This run uses the IHP SG13G2 PDK with a modified .lib file. The gates' delay, capacitance and power values were changed, so the results differ from those of the original IHP SG13G2. The other PDK files (.lef, .gds, wire RC) are unchanged.

File: src/rtl/voice_scheduler.sv
// -----------------------------------------------------------------------------
// voice_scheduler
//
// Purpose:
//   Accepts note events on a valid/ready handshake and hands each one to a
//   free note_player voice. Every accepted event walks IDLE -> LOAD -> SETTLE.
//   During LOAD the chosen voice gets a one-cycle load strobe, and the shared
//   note/duration buses carry the registered event. SETTLE blocks acceptance
//   for one more cycle so that the voice has time to take the load. Rest
//   events (note 0) and zero-duration events pass through the same three
//   states but never strobe a voice.
//
// Configuration:
//   VOICE_SCHEDULER_STEAL_EN - when defined, an event arriving while every
//   voice is busy steals the voice holding the oldest 2-bit age stamp (lowest
//   index on a tie). When undefined, ev_ready stays low until a voice frees,
//   and no age logic is built.
//
// Ports:
//   clk              in   system clock, all state on the rising edge
//   reset_n          in   asynchronous active-low reset
//   play_enable      in   global gate; low blocks new acceptances only
//   ev_valid         in   note event offered
//   ev_note[5:0]     in   note index, 0 = rest
//   ev_duration[5:0] in   duration in beats
//   ev_ready         out  event taken on a cycle with ev_valid && ev_ready
//   done_with_note   in   per-voice completion pulses
//   load_new_note    out  one-hot one-cycle load strobe per voice
//   note_to_load     out  registered note, shared by all voices
//   duration_to_load out  registered duration, shared by all voices
//   voice_busy       out  per-voice occupancy flags
//   active_count     out  number of busy voices
//   idle             out  high in IDLE with no voice busy
// -----------------------------------------------------------------------------
module voice_scheduler #(
  parameter int NUM_VOICES = 3
) (
  input  logic                  clk,
  input  logic                  reset_n,
  input  logic                  play_enable,
  input  logic                  ev_valid,
  input  logic [5:0]            ev_note,
  input  logic [5:0]            ev_duration,
  output logic                  ev_ready,
  input  logic [NUM_VOICES-1:0] done_with_note,
  output logic [NUM_VOICES-1:0] load_new_note,
  output logic [5:0]            note_to_load,
  output logic [5:0]            duration_to_load,
  output logic [NUM_VOICES-1:0] voice_busy,
  output logic [2:0]            active_count,
  output logic                  idle
);

  typedef enum logic [1:0] {
    ST_IDLE   = 2'd0,
    ST_LOAD   = 2'd1,
    ST_SETTLE = 2'd2
  } state_t;

  state_t                  state_q, state_d;
  logic [5:0]              note_q, note_d;
  logic [5:0]              dur_q, dur_d;
  logic [1:0]              target_q, target_d;
  // Set when the latched event really plays (non-rest, non-zero duration).
  logic                    real_q, real_d;
  logic [NUM_VOICES-1:0]   busy_q, busy_d;

  logic                    any_free;
  logic [1:0]              free_idx;
  logic                    voice_avail;
  logic [1:0]              target_sel;
  logic                    accept;
  logic [NUM_VOICES-1:0]   target_onehot;

  // ---------------------------------------------------------------------------
  // Lowest-index free voice. Scanning downwards lets the lowest index win.
  // ---------------------------------------------------------------------------
  always_comb begin
    any_free = 1'b0;
    free_idx = 2'd0;
    for (int v = NUM_VOICES - 1; v >= 0; v--) begin
      if (!busy_q[v]) begin
        any_free = 1'b1;
        free_idx = 2'(v);
      end
    end
  end

  genvar gi;
  generate
    for (gi = 0; gi < NUM_VOICES; gi++) begin : g_onehot
      assign target_onehot[gi] = (target_q == 2'(gi));
    end
  endgenerate

`ifdef VOICE_SCHEDULER_STEAL_EN
  // ---------------------------------------------------------------------------
  // Voice stealing. Each voice remembers the load counter value at its last
  // real load. Relative age is (counter - stamp - 1) mod 4, so the most recent
  // load reads 0, and a stamp equal to the counter (four loads back) reads 3,
  // which is the oldest.
  // ---------------------------------------------------------------------------
  logic [1:0]                  cnt_q;
  logic [NUM_VOICES-1:0][1:0]  age_q;
  logic [NUM_VOICES-1:0][1:0]  age_rel;
  logic [1:0]                  oldest_idx;
  logic [1:0]                  oldest_rel;

  for (gi = 0; gi < NUM_VOICES; gi++) begin : g_age_rel
    assign age_rel[gi] = cnt_q - age_q[gi] - 2'd1;
  end

  // A strict greater-than keeps the lowest index on a tie.
  always_comb begin
    oldest_idx = 2'd0;
    oldest_rel = age_rel[0];
    for (int v = 1; v < NUM_VOICES; v++) begin
      if (age_rel[v] > oldest_rel) begin
        oldest_rel = age_rel[v];
        oldest_idx = 2'(v);
      end
    end
  end

  always_ff @(posedge clk or negedge reset_n) begin
    if (!reset_n) begin
      cnt_q <= 2'd0;
      age_q <= '0;
    end else if (load_new_note != '0) begin
      cnt_q <= cnt_q + 2'd1;
      for (int v = 0; v < NUM_VOICES; v++) begin
        if (load_new_note[v]) begin
          age_q[v] <= cnt_q;
        end
      end
    end
  end

  assign voice_avail = 1'b1;
  assign target_sel  = any_free ? free_idx : oldest_idx;
`else
  assign voice_avail = any_free;
  assign target_sel  = free_idx;
`endif

  // ---------------------------------------------------------------------------
  // FSM: state register
  // ---------------------------------------------------------------------------
  always_ff @(posedge clk or negedge reset_n) begin
    if (!reset_n) begin
      state_q  <= ST_IDLE;
      note_q   <= 6'd0;
      dur_q    <= 6'd0;
      target_q <= 2'd0;
      real_q   <= 1'b0;
      busy_q   <= '0;
    end else begin
      state_q  <= state_d;
      note_q   <= note_d;
      dur_q    <= dur_d;
      target_q <= target_d;
      real_q   <= real_d;
      busy_q   <= busy_d;
    end
  end

  // ---------------------------------------------------------------------------
  // FSM: next state and outputs
  // ---------------------------------------------------------------------------
  always_comb begin
    state_d       = state_q;
    note_d        = note_q;
    dur_d         = dur_q;
    target_d      = target_q;
    real_d        = real_q;
    ev_ready      = 1'b0;
    load_new_note = '0;
    accept        = 1'b0;

    case (state_q)
      ST_IDLE: begin
        // Gating with reset_n keeps ready low while reset is held.
        ev_ready = reset_n && play_enable && voice_avail;
        accept   = ev_valid && ev_ready;
        if (accept) begin
          state_d  = ST_LOAD;
          note_d   = ev_note;
          dur_d    = ev_duration;
          target_d = target_sel;
          real_d   = (ev_note != 6'd0) && (ev_duration != 6'd0);
        end
      end
      ST_LOAD: begin
        // Driven from state: an asynchronous reset removes the strobe at once.
        if (real_q) begin
          load_new_note = target_onehot;
        end
        state_d = ST_SETTLE;
      end
      ST_SETTLE: begin
        state_d = ST_IDLE;
      end
      default: begin
        state_d = ST_IDLE;
      end
    endcase
  end

  // Completion clears busy. A load in the same cycle wins over a completion.
  // A completion on an idle voice changes nothing.
  assign busy_d = (busy_q & ~done_with_note) | load_new_note;

  always_comb begin
    active_count = 3'd0;
    for (int v = 0; v < NUM_VOICES; v++) begin
      active_count = active_count + {2'b00, busy_q[v]};
    end
  end

  assign note_to_load     = note_q;
  assign duration_to_load = dur_q;
  assign voice_busy       = busy_q;
  assign idle             = (state_q == ST_IDLE) && (busy_q == '0);

endmodule

File: config.mk
export PLATFORM = ihp-sg13g2
export DESIGN_NAME = voice_scheduler
export DESIGN_NICKNAME = d
export VERILOG_FILES = /design/src/rtl/voice_scheduler.sv
export SDC_FILE = /design/constraint.sdc
export NUM_CORES = 1
export LEC_CHECK = 0
export ABC_AREA = 1
export BUFFER_PORTS_ARGS = -buffer_cell sg13g2_buf_2
export CELL_PAD_IN_SITES_DETAIL_PLACEMENT = 1
export CELL_PAD_IN_SITES_GLOBAL_PLACEMENT = 1
export CORE_MARGIN = 20
export CORE_UTILIZATION = 33
export CTS_CLUSTER_SIZE = 6
export DETAILED_ROUTE_END_ITERATION = 10
export LIB_FILES = /design/modified/sg13g2_stdcell_typ_1p20V_25C.lib
export PLACE_DENSITY = 0.73
export SYNTH_ARGS = -nofsm -noshare
export SYNTH_HDL_FRONTEND = slang
export SYNTH_SLANG_ARGS = --single-unit
File: constraint.sdc
create_clock -name clk -period 0.8 [get_ports clk]
set_input_delay 0.08 -clock clk [delete_from_list [all_inputs] [get_ports clk]]
set_output_delay 0.08 -clock clk [all_outputs]
set_load 0.02 [all_outputs]
File: ihp-sg13g2_excerpts/config.mk
# Some lines of ihp-sg13g2/config.mk
# A value set with ?= is a default, which the design's own settings replace.
export DONT_USE_CELLS += \
sg13g2_lgcp_1 \
sg13g2_sighold \
sg13g2_slgcp_1 \
sg13g2_dfrbp_2
export MIN_ROUTING_LAYER    ?= Metal2
export MAX_ROUTING_LAYER    ?= Metal5
File: ihp-sg13g2_excerpts/tech.lef
# Some lines of ihp-sg13g2/lef/sg13g2_tech.lef
LAYER Metal2
  TYPE ROUTING ;
  DIRECTION VERTICAL ;
  PITCH 0.48 ;
  WIDTH 0.20 ;
END Metal2
LAYER Metal3
  TYPE ROUTING ;
  DIRECTION HORIZONTAL ;
  PITCH 0.42 ;
  WIDTH 0.20 ;
END Metal3
LAYER Metal4
  TYPE ROUTING ;
  DIRECTION VERTICAL ;
  PITCH 0.48 ;
  WIDTH 0.20 ;
END Metal4
LAYER Metal5
  TYPE ROUTING ;
  DIRECTION HORIZONTAL ;
  PITCH 0.42 ;
  WIDTH 0.20 ;
END Metal5
# Some lines of ihp-sg13g2/lef/sg13g2_stdcell.lef
SITE CoreSite
  CLASS CORE ;
  SIZE 0.48 BY 3.78 ;
END CoreSite
File: ihp-sg13g2_excerpts/setRC.tcl
# Some lines of ihp-sg13g2/setRC.tcl
# Resistance in kohm and capacitance in pF, per um of wire. Final timing uses extracted values instead.
set_layer_rc -layer Metal2 -resistance 2.53519E-03 -capacitance 1.69121E-04
set_layer_rc -layer Metal3 -resistance 1.54329E-03 -capacitance 1.82832E-04
set_layer_rc -layer Metal4 -resistance 6.31424E-04 -capacitance 1.66454E-04
set_layer_rc -layer Metal5 -resistance 6.84051E-04 -capacitance 8.57431E-05
set_wire_rc -signal -resistance 2.07259E-03 -capacitance 1.73072E-04
set_wire_rc -clock -resistance 2.48603E-03 -capacitance 1.44812E-04
File: ihp-sg13g2_excerpts/modified/cells.lib
/* Modified .lib (not the original IHP SG13G2 values) */
/* An excerpt, not the whole library; the values are the modified ones that the flow read. It holds,
   for a selection of cell families, the type with the most total area after synthesis of run 1.
   Some cells of the worst setup path after layout of run 1 are included. Delay tables are given for
   some arcs of that path, cut to the rows and columns near its slews and loads. Further tables are
   examples, with their first few index points only. Other cells, attributes and tables are omitted.
   */
/* /design/modified/sg13g2_stdcell_typ_1p20V_25C.lib (modified) */
library (sg13g2_stdcell_typ_1p20V_25C) {
  delay_model : table_lookup;
  capacitive_load_unit (1,pf);
  leakage_power_unit : "1pW";
  time_unit : "1ns";
  voltage_unit : "1V";
  nom_voltage : 1.2;
  power_lut_template (POWER_7x7ds1) {
    variable_1 : input_transition_time;
    variable_2 : total_output_net_capacitance;
  }
  lu_table_template (TIMING_DELAY_7x7ds1) {
    variable_1 : input_net_transition;
    variable_2 : total_output_net_capacitance;
  }
  power_lut_template (passive_POWER_7x1ds1) {
    variable_1 : input_transition_time;
  }
  cell (sg13g2_buf_2) {
    area : 9.072;
    pin (X) {
      direction : "output";
      function : "A";
      timing () {
        related_pin : "A";
        timing_sense : positive_unate;
        timing_type : combinational;
        cell_rise (TIMING_DELAY_7x7ds1) {
          index_1 ("0.0186, 0.0966");
          index_2 ("0.001, 0.0468");
          values ( \
            "0.035323, 0.0795073", \
            "0.0589103, 0.103775" \
          );
        }
      }
    }
    pin (A) {
      direction : "input";
      capacitance : 0.00206922;
    }
  }
  cell (sg13g2_buf_8) {
    area : 23.5872;
    cell_leakage_power : 1904.9;
    pin (X) {
      direction : "output";
      function : "A";
    }
    pin (A) {
      direction : "input";
      capacitance : 0.00676697;
    }
  }
  cell (sg13g2_dfrbpq_1) {
    area : 48.9888;
    cell_leakage_power : 1439.66;
    pin (Q) {
      direction : "output";
      function : "IQ";
      timing () {
        related_pin : "CLK";
        timing_sense : non_unate;
        timing_type : rising_edge;
        cell_fall (TIMING_DELAY_7x7ds1) {
          index_1 ("0.0186, 0.0966, 0.174");
          index_2 ("0.001, 0.0234, 0.039");
          values ( \
            "0.0987424, 0.133836, 0.155988", \
            "0.122812, 0.157986, 0.180226", \
            "0.138993, 0.174148, 0.196364" \
          );
        }
      }
    }
    pin (CLK) {
      direction : "input";
      capacitance : 0.00307434;
      internal_power () {
        rise_power (passive_POWER_7x1ds1) {
          index_1 ("0.0186, 0.0966, 0.174");
          values ( \
            "0.00905838, 0.00874161, 0.00876326" \
          );
        }
      }
    }
    pin (D) {
      direction : "input";
      capacitance : 0.00157578;
    }
    pin (RESET_B) {
      direction : "input";
      capacitance : 0.00564619;
    }
    ff (IQ,IQN) {
      clear : "RESET_B'";
      clocked_on : "CLK";
      next_state : "D";
    }
  }
  cell (sg13g2_inv_1) {
    area : 5.4432;
    cell_leakage_power : 105.215;
    pin (Y) {
      direction : "output";
      function : "!(A)";
      timing () {
        related_pin : "A";
        timing_sense : negative_unate;
        timing_type : combinational;
        cell_rise (TIMING_DELAY_7x7ds1) {
          index_1 ("0.0186, 0.0966, 0.174, 0.3294");
          index_2 ("0.001, 0.0234, 0.039");
          values ( \
            "0.0217986, 0.0899907, 0.135825", \
            "0.0422234, 0.135022, 0.182683", \
            "0.0524269, 0.170692, 0.223911", \
            "0.065137, 0.225872, 0.292999" \
          );
        }
      }
      internal_power () {
        related_pin : "A";
        rise_power (POWER_7x7ds1) {
          index_1 ("0.0186, 0.0966");
          index_2 ("0.001, 0.0234, 0.039");
          values ( \
            "0.00132098, 0.0016987, 0.00169351", \
            "0.00132059, 0.00148844, 0.00155513" \
          );
        }
      }
    }
    pin (A) {
      direction : "input";
      capacitance : 0.00232263;
    }
  }
  cell (sg13g2_nand2_1) {
    area : 7.2576;
    pin (Y) {
      direction : "output";
      function : "!(A*B)";
      timing () {
        related_pin : "A";
        timing_sense : negative_unate;
        timing_type : combinational;
        cell_fall (TIMING_DELAY_7x7ds1) {
          index_1 ("0.0186, 0.0966");
          index_2 ("0.001, 0.0234, 0.039");
          values ( \
            "0.0217075, 0.0893822, 0.135276", \
            "0.0381105, 0.119231, 0.165727" \
          );
        }
      }
    }
    pin (A) {
      direction : "input";
      capacitance : 0.0023376;
    }
    pin (B) {
      direction : "input";
      capacitance : 0.00241228;
    }
  }
  cell (sg13g2_nand2_2) {
    area : 10.8864;
    cell_leakage_power : 366.157;
    pin (Y) {
      direction : "output";
      function : "!(A*B)";
      internal_power () {
        related_pin : "B";
        rise_power (POWER_7x7ds1) {
          index_1 ("0.0186, 0.0966, 0.174");
          index_2 ("0.001, 0.0468");
          values ( \
            "0.00268632, 0.00291852", \
            "0.00249029, 0.00272733", \
            "0.00267718, 0.0026747" \
          );
        }
      }
    }
    pin (A) {
      direction : "input";
      capacitance : 0.00452921;
    }
    pin (B) {
      direction : "input";
      capacitance : 0.00462764;
    }
  }
  cell (sg13g2_nand4_1) {
    area : 10.8864;
    pin (Y) {
      direction : "output";
      function : "!(A*B*C*D)";
      timing () {
        related_pin : "A";
        timing_sense : negative_unate;
        timing_type : combinational;
        cell_fall (TIMING_DELAY_7x7ds1) {
          index_1 ("0.0186, 0.0966, 0.174");
          index_2 ("0.001, 0.0234");
          values ( \
            "0.0411424, 0.170071", \
            "0.0599643, 0.194041", \
            "0.0732262, 0.217976" \
          );
        }
      }
    }
    pin (A) {
      direction : "input";
      capacitance : 0.00232553;
    }
    pin (B) {
      direction : "input";
      capacitance : 0.00243838;
    }
    pin (C) {
      direction : "input";
      capacitance : 0.00245355;
    }
    pin (D) {
      direction : "input";
      capacitance : 0.00242947;
    }
  }
  cell (sg13g2_nor2_1) {
    area : 7.2576;
    cell_leakage_power : 180.773;
    pin (Y) {
      direction : "output";
      function : "!(A+B)";
      timing () {
        related_pin : "A";
        timing_sense : negative_unate;
        timing_type : combinational;
        cell_rise (TIMING_DELAY_7x7ds1) {
          index_1 ("0.0186, 0.0966, 0.174");
          index_2 ("0.001, 0.0234");
          values ( \
            "0.04027, 0.166", \
            "0.0629862, 0.195878", \
            "0.0753293, 0.221948" \
          );
        }
      }
    }
    pin (A) {
      direction : "input";
      capacitance : 0.00340556;
    }
    pin (B) {
      direction : "input";
      capacitance : 0.00326935;
    }
  }
  cell (sg13g2_o21ai_1) {
    area : 9.072;
    cell_leakage_power : 224.153;
    pin (Y) {
      direction : "output";
      function : "!((A1+A2)*B1)";
      timing () {
        related_pin : "A1";
        timing_sense : negative_unate;
        timing_type : combinational;
        cell_rise (TIMING_DELAY_7x7ds1) {
          index_1 ("0.0186, 0.0966");
          index_2 ("0.001, 0.0234, 0.039");
          values ( \
            "0.0581521, 0.194555, 0.287956", \
            "0.082953, 0.222748, 0.316395" \
          );
        }
      }
    }
    pin (A1) {
      direction : "input";
      capacitance : 0.00293325;
    }
    pin (A2) {
      direction : "input";
      capacitance : 0.00290632;
    }
    pin (B1) {
      direction : "input";
      capacitance : 0.00279238;
    }
  }
  cell (sg13g2_tielo) {
    area : 7.2576;
    cell_leakage_power : 90.8214;
    pin (L_LO) {
      direction : "output";
      function : "0";
    }
  }
  cell (sg13g2_xnor2_1) {
    area : 14.5152;
    cell_leakage_power : 555.086;
    pin (Y) {
      direction : "output";
      function : "!(A^B)";
      timing () {
        related_pin : "A";
        timing_sense : non_unate;
        timing_type : combinational;
        cell_rise (TIMING_DELAY_7x7ds1) {
          index_1 ("0.0186, 0.0966, 0.174");
          index_2 ("0.001, 0.0234, 0.039");
          values ( \
            "0.0484125, 0.165909, 0.245949", \
            "0.0729246, 0.194539, 0.274902", \
            "0.088152, 0.219267, 0.300324" \
          );
        }
      }
    }
    pin (A) {
      direction : "input";
      capacitance : 0.00618397;
    }
    pin (B) {
      direction : "input";
      capacitance : 0.00559714;
    }
  }
}
The following results are with the modified .lib, not the original.
# == Use of the excerpt's cells after synthesis of run 1 ==
# synth_cells_by_type
lib_cell,n,total_area_um2
dfrbpq_1,20,979.8
nand2_2,20,217.7
nand2_1,29,210.5
inv_1,12,65.3
nor2_1,7,50.8
o21ai_1,4,36.3
nand4_1,3,32.7
buf_8,1,23.6
xnor2_1,1,14.5
tielo,1,7.3
types not in the excerpt (8),14,139.7
total,112,1778.1

# == Worst setup path after layout of run 1, arc by arc ==
# Extracted parasitics: loads include the wires, and delays are computed at the effective capacitance, not at the whole load.
# layout_launch
path_type,register to output
launch_clock_arrival_ns,0.1079
# layout_path_arcs
lib_cell,arc,edge_in_out,input_wire_delay_ns,in_slew_ns,fanout,load_cap_pF,cell_delay_ns,out_arrival_ns
dfrbpq_1,CLK->Q,rise->fall,0.0000,0.0233,2,0.0098,0.1138,0.2218
inv_1,A->Y,fall->rise,0.0001,0.0247,1,0.0039,0.0324,0.2542
nand2_1,A->Y,rise->fall,0.0000,0.0258,1,0.0033,0.0304,0.2846
inv_1,A->Y,fall->rise,0.0000,0.0230,4,0.0169,0.0724,0.3570
nand4_1,A->Y,rise->fall,0.0003,0.0794,2,0.0097,0.1072,0.4645
inv_1,A->Y,fall->rise,0.0001,0.1022,1,0.0032,0.0524,0.5170
buf_2,A->X,rise->rise,0.0000,0.0398,1,0.0249,0.0647,0.5817
# layout_capture
arrival_time_ns,0.5821
required_time_ns,0.7200
setup_slack_ns,0.1379

The following results are with the modified .lib, not the original.
==> impl_metrics.json, run 1 <==
{
  "ioPinCount": 42,
  "yosys_warnings": 1,
  "p_int_mw": 1.51,
  "fill_cells": 369,
  "power_density_mw_per_mm2": 895,
  "diodes": 0,
  "cts_tree": "built",
  "tightest_slew_ps": 146,
  "relSlewSlack": 0.942,
  "cp-end-kind": "output pin",
  "cp.required_ps": 720,
  "cts_buffer_depth": 2,
  "r2r_start": "state_q[0]",
  "drt_iter0_markers": 21,
  "die_height_um": 113,
  "numCtsBuffers": 5,
  "fin_crit_sh": 0.828,
  "worstPathArrival_ps": 580,
  "final.min_clock_period_ps": 662,
  "grt_use_total": 0.0450,
  "reg2reg_depth": 6,
  "cpMaxStageDelayCell": "dfrbpq_1",
  "area_growth_pct": 24.4,
  "layout.nets": 181,
  "max-cap-violations": 0,
  "ctsRootBufferMaster": "buf_4",
  "num_rows": 18,
  "netlist.area_leader.share": 0.551,
  "clock_sinks": 20,
  "fp.dieW_um": 113,
  "vias": 823,
  "fin_setup_tns_ps": 0,
  "cp_max_fo": 4,
  "reg2reg_to": "target_q[0]",
  "post_cts_resized": 0,
  "pre_cts_slack_ps": 158,
  "well_tap_count": 0,
  "timing.hold.ws_ps": 71.5,
  "start_util": 0.358,
  "crit_top_cell": "inv_1",
  "maxSlewViolCount": 0,
  "drv_fanout": 0,
  "core-area_mm2": 0.00496,
  "via_per_inst": 5.14,
  "clk_pin_slew_ps": 20,
  "wl_per_cell_um": 24.8,
  "seqPwrFrac": 0.658,
  "hold_viol": 0,
  "ctsHoldBuffers": 0,
  "wl_metal3_mm": 2.15,
  "synthTopCellsByArea": "dfrbpq_1 (55%), nand2_2 (12%), nand2_1 (12%), inv_1 (3.7%), nand3_1 (3.1%)",
  "hold_depth": 2,
  "synthesis.area_mm2": 0.00178,
  "max_clock_freq_ghz": 1.51,
  "numPortBuffers": 40,
  "ys_types": 18,
  "hold_class": "in2reg",
  "finalWorstSetupSlack_ps": 138,
  "dp_hpwl_mm": 3.36,
  "ys_ff_latch": 20,
  "wl_metal4_um": 0,
  "rsz0062_at_grt": "false",
  "reg2reg_slack_ps": 180,
  "drt-total-wl_mm": 3.96,
  "routabilityCongestion": 0.555,
  "drc_errors": 0,
  "power.switching_uw": 469,
  "yosys.area.top_type": "dfrbpq_1",
  "dr.pass1.iters": 4,
  "clkPwrFrac": 0.183,
  "power_leakage_nw": 292,
  "syn_area_per_cell_um2": 15.9,
  "ant_nets": 0,
  "routedLengthmetal2_mm": 1.81,
  "syn_nets": 131,
  "grt_pass1_wl_mm": 6.13,
  "setup_viol": 0,
  "p_sw_frac": 0.237,
  "synthCells": 112,
  "antenna_found_initial": 0,
  "start_kind": "flop",
  "grt_max_degree": 9,
  "cts_setup_buffers": 0,
  "htree_levels": 2,
  "dieArea_mm2": 0.0129,
  "vdd_drop_max_uv": 5650,
  "cp_cell_sequence": "inv_1 -> nand2_1 -> inv_1 -> nand4_1 -> inv_1 -> buf_2",
  "synth-seq-area-share": 0.551,
  "clock_skew_ps": 2.29,
  "min-delay-start": "done_with_note[1]",
  "holdPathEnd": "voice_busy[1]",
  "overflow": 0,
  "drive_gt1_frac": 0.425,
  "grt_pass1_vias": 965,
  "cpPeakStageDelay_ps": 110,
  "worstSetupPathType": "reg2out",
  "outcome": "completed",
  "combPwrFrac": 0.159,
  "clock_latency_ps": 110,
  "design_power_total_mw": 1.98
}
==> cell usage in the layout, fill, tap and decap left out <==
master / n
nand2_1: 29
dfrbpq_1: 20
buf_1: 6
nand2_2: 20
nand4_1: 3
nand2b_1: 2
nor2_2: 1
tielo: 1
inv_1: 12
nand3_1: 6
o21ai_1: 4
xnor2_1: 1
inv_2: 1
buf_4: 5
nor2_1: 7
nor2b_2: 1
buf_2: 40
xor2_1: 1
==> state kept, by name, indices dropped and copies added (netlist names) <==
register,count
duration_to_load,6
note_to_load,6
real_q,1
state_q,2
target_q,2
voice_busy,3
==> critical path, delay by kind of cell (launching register included) <==
family | cells | cell delay, ps
and+or+nand+nor | 2 | 140
buffers and inverters | 4 | 210
DFF | 1 | 110
==> cell type report <==
class | count | area, um^2 | area share
Inverter | 13 | 72.6 | 0.0328
Sequential cell | 20 | 980 | 0.443
Multi-Input combinational cell | 75 | 673 | 0.304
Timing Repair Buffer | 46 | 406 | 0.184
Clock buffer | 5 | 72.6 | 0.0328
Tie cell | 1 | 7.26 | 0.00328
==> cell families (layout without fill, tap and decap cells) <==
logic type	Yosys count	after routing	synth area share
simple gates	69	69	0.342
buf+inv	16	64	0.0663
xor+xnor	2	2	0.0163
other cells	1	1	0.00408
flops	20	20	0.551
compound gates	4	4	0.0204
==> how the worst max path moves through the flow <==
stage                        from                  end  slack, ps  depth (start not counted)
floorplan           voice_busy[0]  duration_to_load[1]        220                          7
global placement          reset_n          target_q[0]        180                          8
detailed placement        reset_n      note_to_load[3]        160                          8
CTS                    state_q[1]     load_new_note[2]        120                          6
global route           state_q[1]     load_new_note[1]         70                          6
finish                 state_q[1]     load_new_note[1]        140                          6
==> stage by stage <==
step                area, um^2  cells  utilization
global route              2210    160        0.446
detailed placement        2140    155        0.431
finish                    2210    160        0.446
CTS                       2210    160        0.446
global placement          2140    155        0.431
floorplan                 1780    112            -
==> cells in the mapped netlist (all sizes together) <==
master and instances:
buf 3, dfrbpq 20, inv 13, nand2 49
nand2b 2, nand3 6, nand4 3, nor2 8
nor2b 1, o21ai 4, tielo 1, xnor2 1
xor2 1
==> power groups by stage <==
stage	clock network (mW)	logic [mW]	registers, mW
after CTS	0.377	0.327	1.31
after floorplan	0	0.107	1.37
after global placement	0	0.319	1.31
after global routing	0.418	0.357	1.32
after detailed placement	0	0.328	1.31
final	0.362	0.316	1.30
==> per-layer routing <==
| metal | part of all wire | global-route usage | up-vias |
|---|---|---|---|
| Metal5 | 0 | 0 | - |
| Metal4 | 0 | 0 | 0 |
| Metal3 | 0.54 | 0.0864 | 0 |
| Metal2 | 0.46 | 0.0939 | 369 |
| Metal1 | - | - | 454 |
Power figures use the tool's default switching activity.
==> run 2: changes to the inputs <==
--- a/config.mk
+++ b/config.mk
@@ -10,11 +10,11 @@
 export CELL_PAD_IN_SITES_DETAIL_PLACEMENT = 1
 export CELL_PAD_IN_SITES_GLOBAL_PLACEMENT = 1
 export CORE_MARGIN = 20
-export CORE_UTILIZATION = 33
+export CORE_UTILIZATION = 37
 export CTS_CLUSTER_SIZE = 6
 export DETAILED_ROUTE_END_ITERATION = 10
 export LIB_FILES = /design/modified/sg13g2_stdcell_typ_1p20V_25C.lib
-export PLACE_DENSITY = 0.73
+export PLACE_DENSITY = 0.78
 export SYNTH_ARGS = -nofsm -noshare
 export SYNTH_HDL_FRONTEND = slang
 export SYNTH_SLANG_ARGS = --single-unit
The following results are with the modified .lib, not the original.
==> impl_metrics.json, run 2 (synthesized netlist as in run 1, its figures left out) <==
{
  "overflow": 0,
  "hold_class": "in2reg",
  "dr.pass1.iters": 3,
  "cp_max_fo": 7,
  "start_kind": "flop",
  "via_per_inst": 5.16,
  "num_rows": 17,
  "final_common_cell": "buf_2",
  "cp.required_ps": 720,
  "cts_buffer_depth": 2,
  "relSlewSlack": 0.935,
  "instances_no_fill": 159,
  "clock_skew_ps": 3.97,
  "drv_fanout": 0,
  "ant_nets": 0,
  "max_clock_freq_ghz": 1.52,
  "r2r_start": "state_q[0]",
  "final_cell_mix": "buf_2 (45), nand2_1 (29), nand2_2 (20), dfrbpq_1 (20), inv_1 (12)",
  "dp_hpwl_mm": 3.26,
  "die_height_um": 109,
  "holdPathEnd": "voice_busy[0]",
  "layout.nets": 180,
  "tightest_slew_ps": 162,
  "min-delay-start": "done_with_note[0]",
  "core-area_mm2": 0.00444,
  "outcome": "completed",
  "power_density_mw_per_mm2": 875,
  "dieArea_mm2": 0.0120,
  "start_util": 0.400,
  "numPlacedInstances": 154,
  "reg2reg_depth": 7,
  "worstPathArrival_ps": 580,
  "diodes": 0,
  "grt_pass1_wl_mm": 6.07,
  "reg2reg_to": "duration_to_load[5]",
  "fill_cells": 336,
  "clock_latency_ps": 110,
  "cts_setup_buffers": 0,
  "clock_sinks": 20,
  "cts_tree": "built",
  "multi_input_area_um2": 673,
  "fp.dieW_um": 109,
  "pre_cts_slack_ps": 118,
  "setup_viol": 0,
  "grt_pass1_vias": 946,
  "startpoint": "voice_busy[0]",
  "top_usage_layer": "Metal2",
  "wl_per_cell_um": 24.3,
  "drc_errors": 0,
  "drt_iter0_markers": 43,
  "ioPinCount": 42,
  "hold_viol": 0,
  "power_leakage_nw": 239,
  "finalWorstSetupSlack_ps": 142,
  "antenna_found_initial": 0,
  "rsz0062_at_grt": "false",
  "seq_area_um2": 980,
  "globalRoutemetal2Util": 0.136,
  "fin_crit_sh": 0.823,
  "ctsHoldBuffers": 0,
  "routabilityCongestion": 0.533,
  "grt_use_total": 0.0468,
  "hold_depth": 2,
  "use_metal4": 0,
  "use_metal3": 0.0614,
  "numCtsBuffers": 5,
  "worstSetupPathType": "reg2out",
  "reg2reg_slack_ps": 160,
  "maxSlewViolCount": 0,
  "vdd_drop_max_uv": 6340,
  "clk_pin_slew_ps": 40,
  "area_growth_pct": 22.4,
  "final.min_clock_period_ps": 658,
  "post_cts_resized": 0,
  "ctsRootBufferMaster": "buf_2",
  "max-cap-violations": 0,
  "well_tap_count": 0,
  "grt_max_degree": 9,
  "numPortBuffers": 40,
  "htree_levels": 2,
  "cp-end-kind": "output pin",
  "drive_gt1_frac": 0.428,
  "fin_setup_tns_ps": 0,
  "drt-total-wl_mm": 3.86,
  "vias": 821
}
## run 2: final cells by class
| class | instances | share of cell area |
|---|---|---|
| inverter | 13 | 0.0333 |
| timing repair buffer | 45 | 0.183 |
| tie | 1 | 0.00333 |
| multi-input combinational | 75 | 0.309 |
| clock buffer | 5 | 0.0208 |
| sequential | 20 | 0.450 |
## run 2: worst max-delay path by stage
| stage | end | slack [ps] | cells past startpoint |
|---|---|---|---|
| 6_report | active_count[0] | 140 | 3 |
| 5_1_grt | duration_to_load[4] | 70 | 7 |
| 3_3_place_gp | note_to_load[1] | 140 | 9 |
| 3_5_place_dp | duration_to_load[3] | 120 | 9 |
| 4_1_cts | active_count[0] | 140 | 3 |
| 2_1_floorplan | duration_to_load[1] | 220 | 7 |
## run 2: stage by stage
stage                     instance area (um^2)  power (mW)  utilization  hold WS (ps)
after detailed placement                  2130        1.64        0.480           177
after global routing                      2180        2.00        0.490          51.3
after global placement                    2130        1.62        0.480           172
after floorplan                           1780        1.48            -           136
after CTS                                 2180        1.93        0.490          55.7
final                                     2180        1.91        0.490          60.2
## run 2: per-layer routing
layer / share of wire / vias to the layer above / routed length [um]
Metal3: 0.37 / 2 / 1450
Metal5: 0 / - / 0
Metal4: 0.0013 / 0 / 5
Metal1: - / 448 / -
Metal2: 0.62 / 371 / 2410
## run 2: report_power, final
part | internal (mW) | switching, mW
combinational | 0.105 | 0.212
clock | 0.0815 | 0.210
sequential | 1.25 | 0.0456
## run 2: worst max-delay path, stage by stage (launching register included)
cell      delay (ps)
dfrbpq_1         160
xor2_1           140
xnor2_1           90
buf_2             70
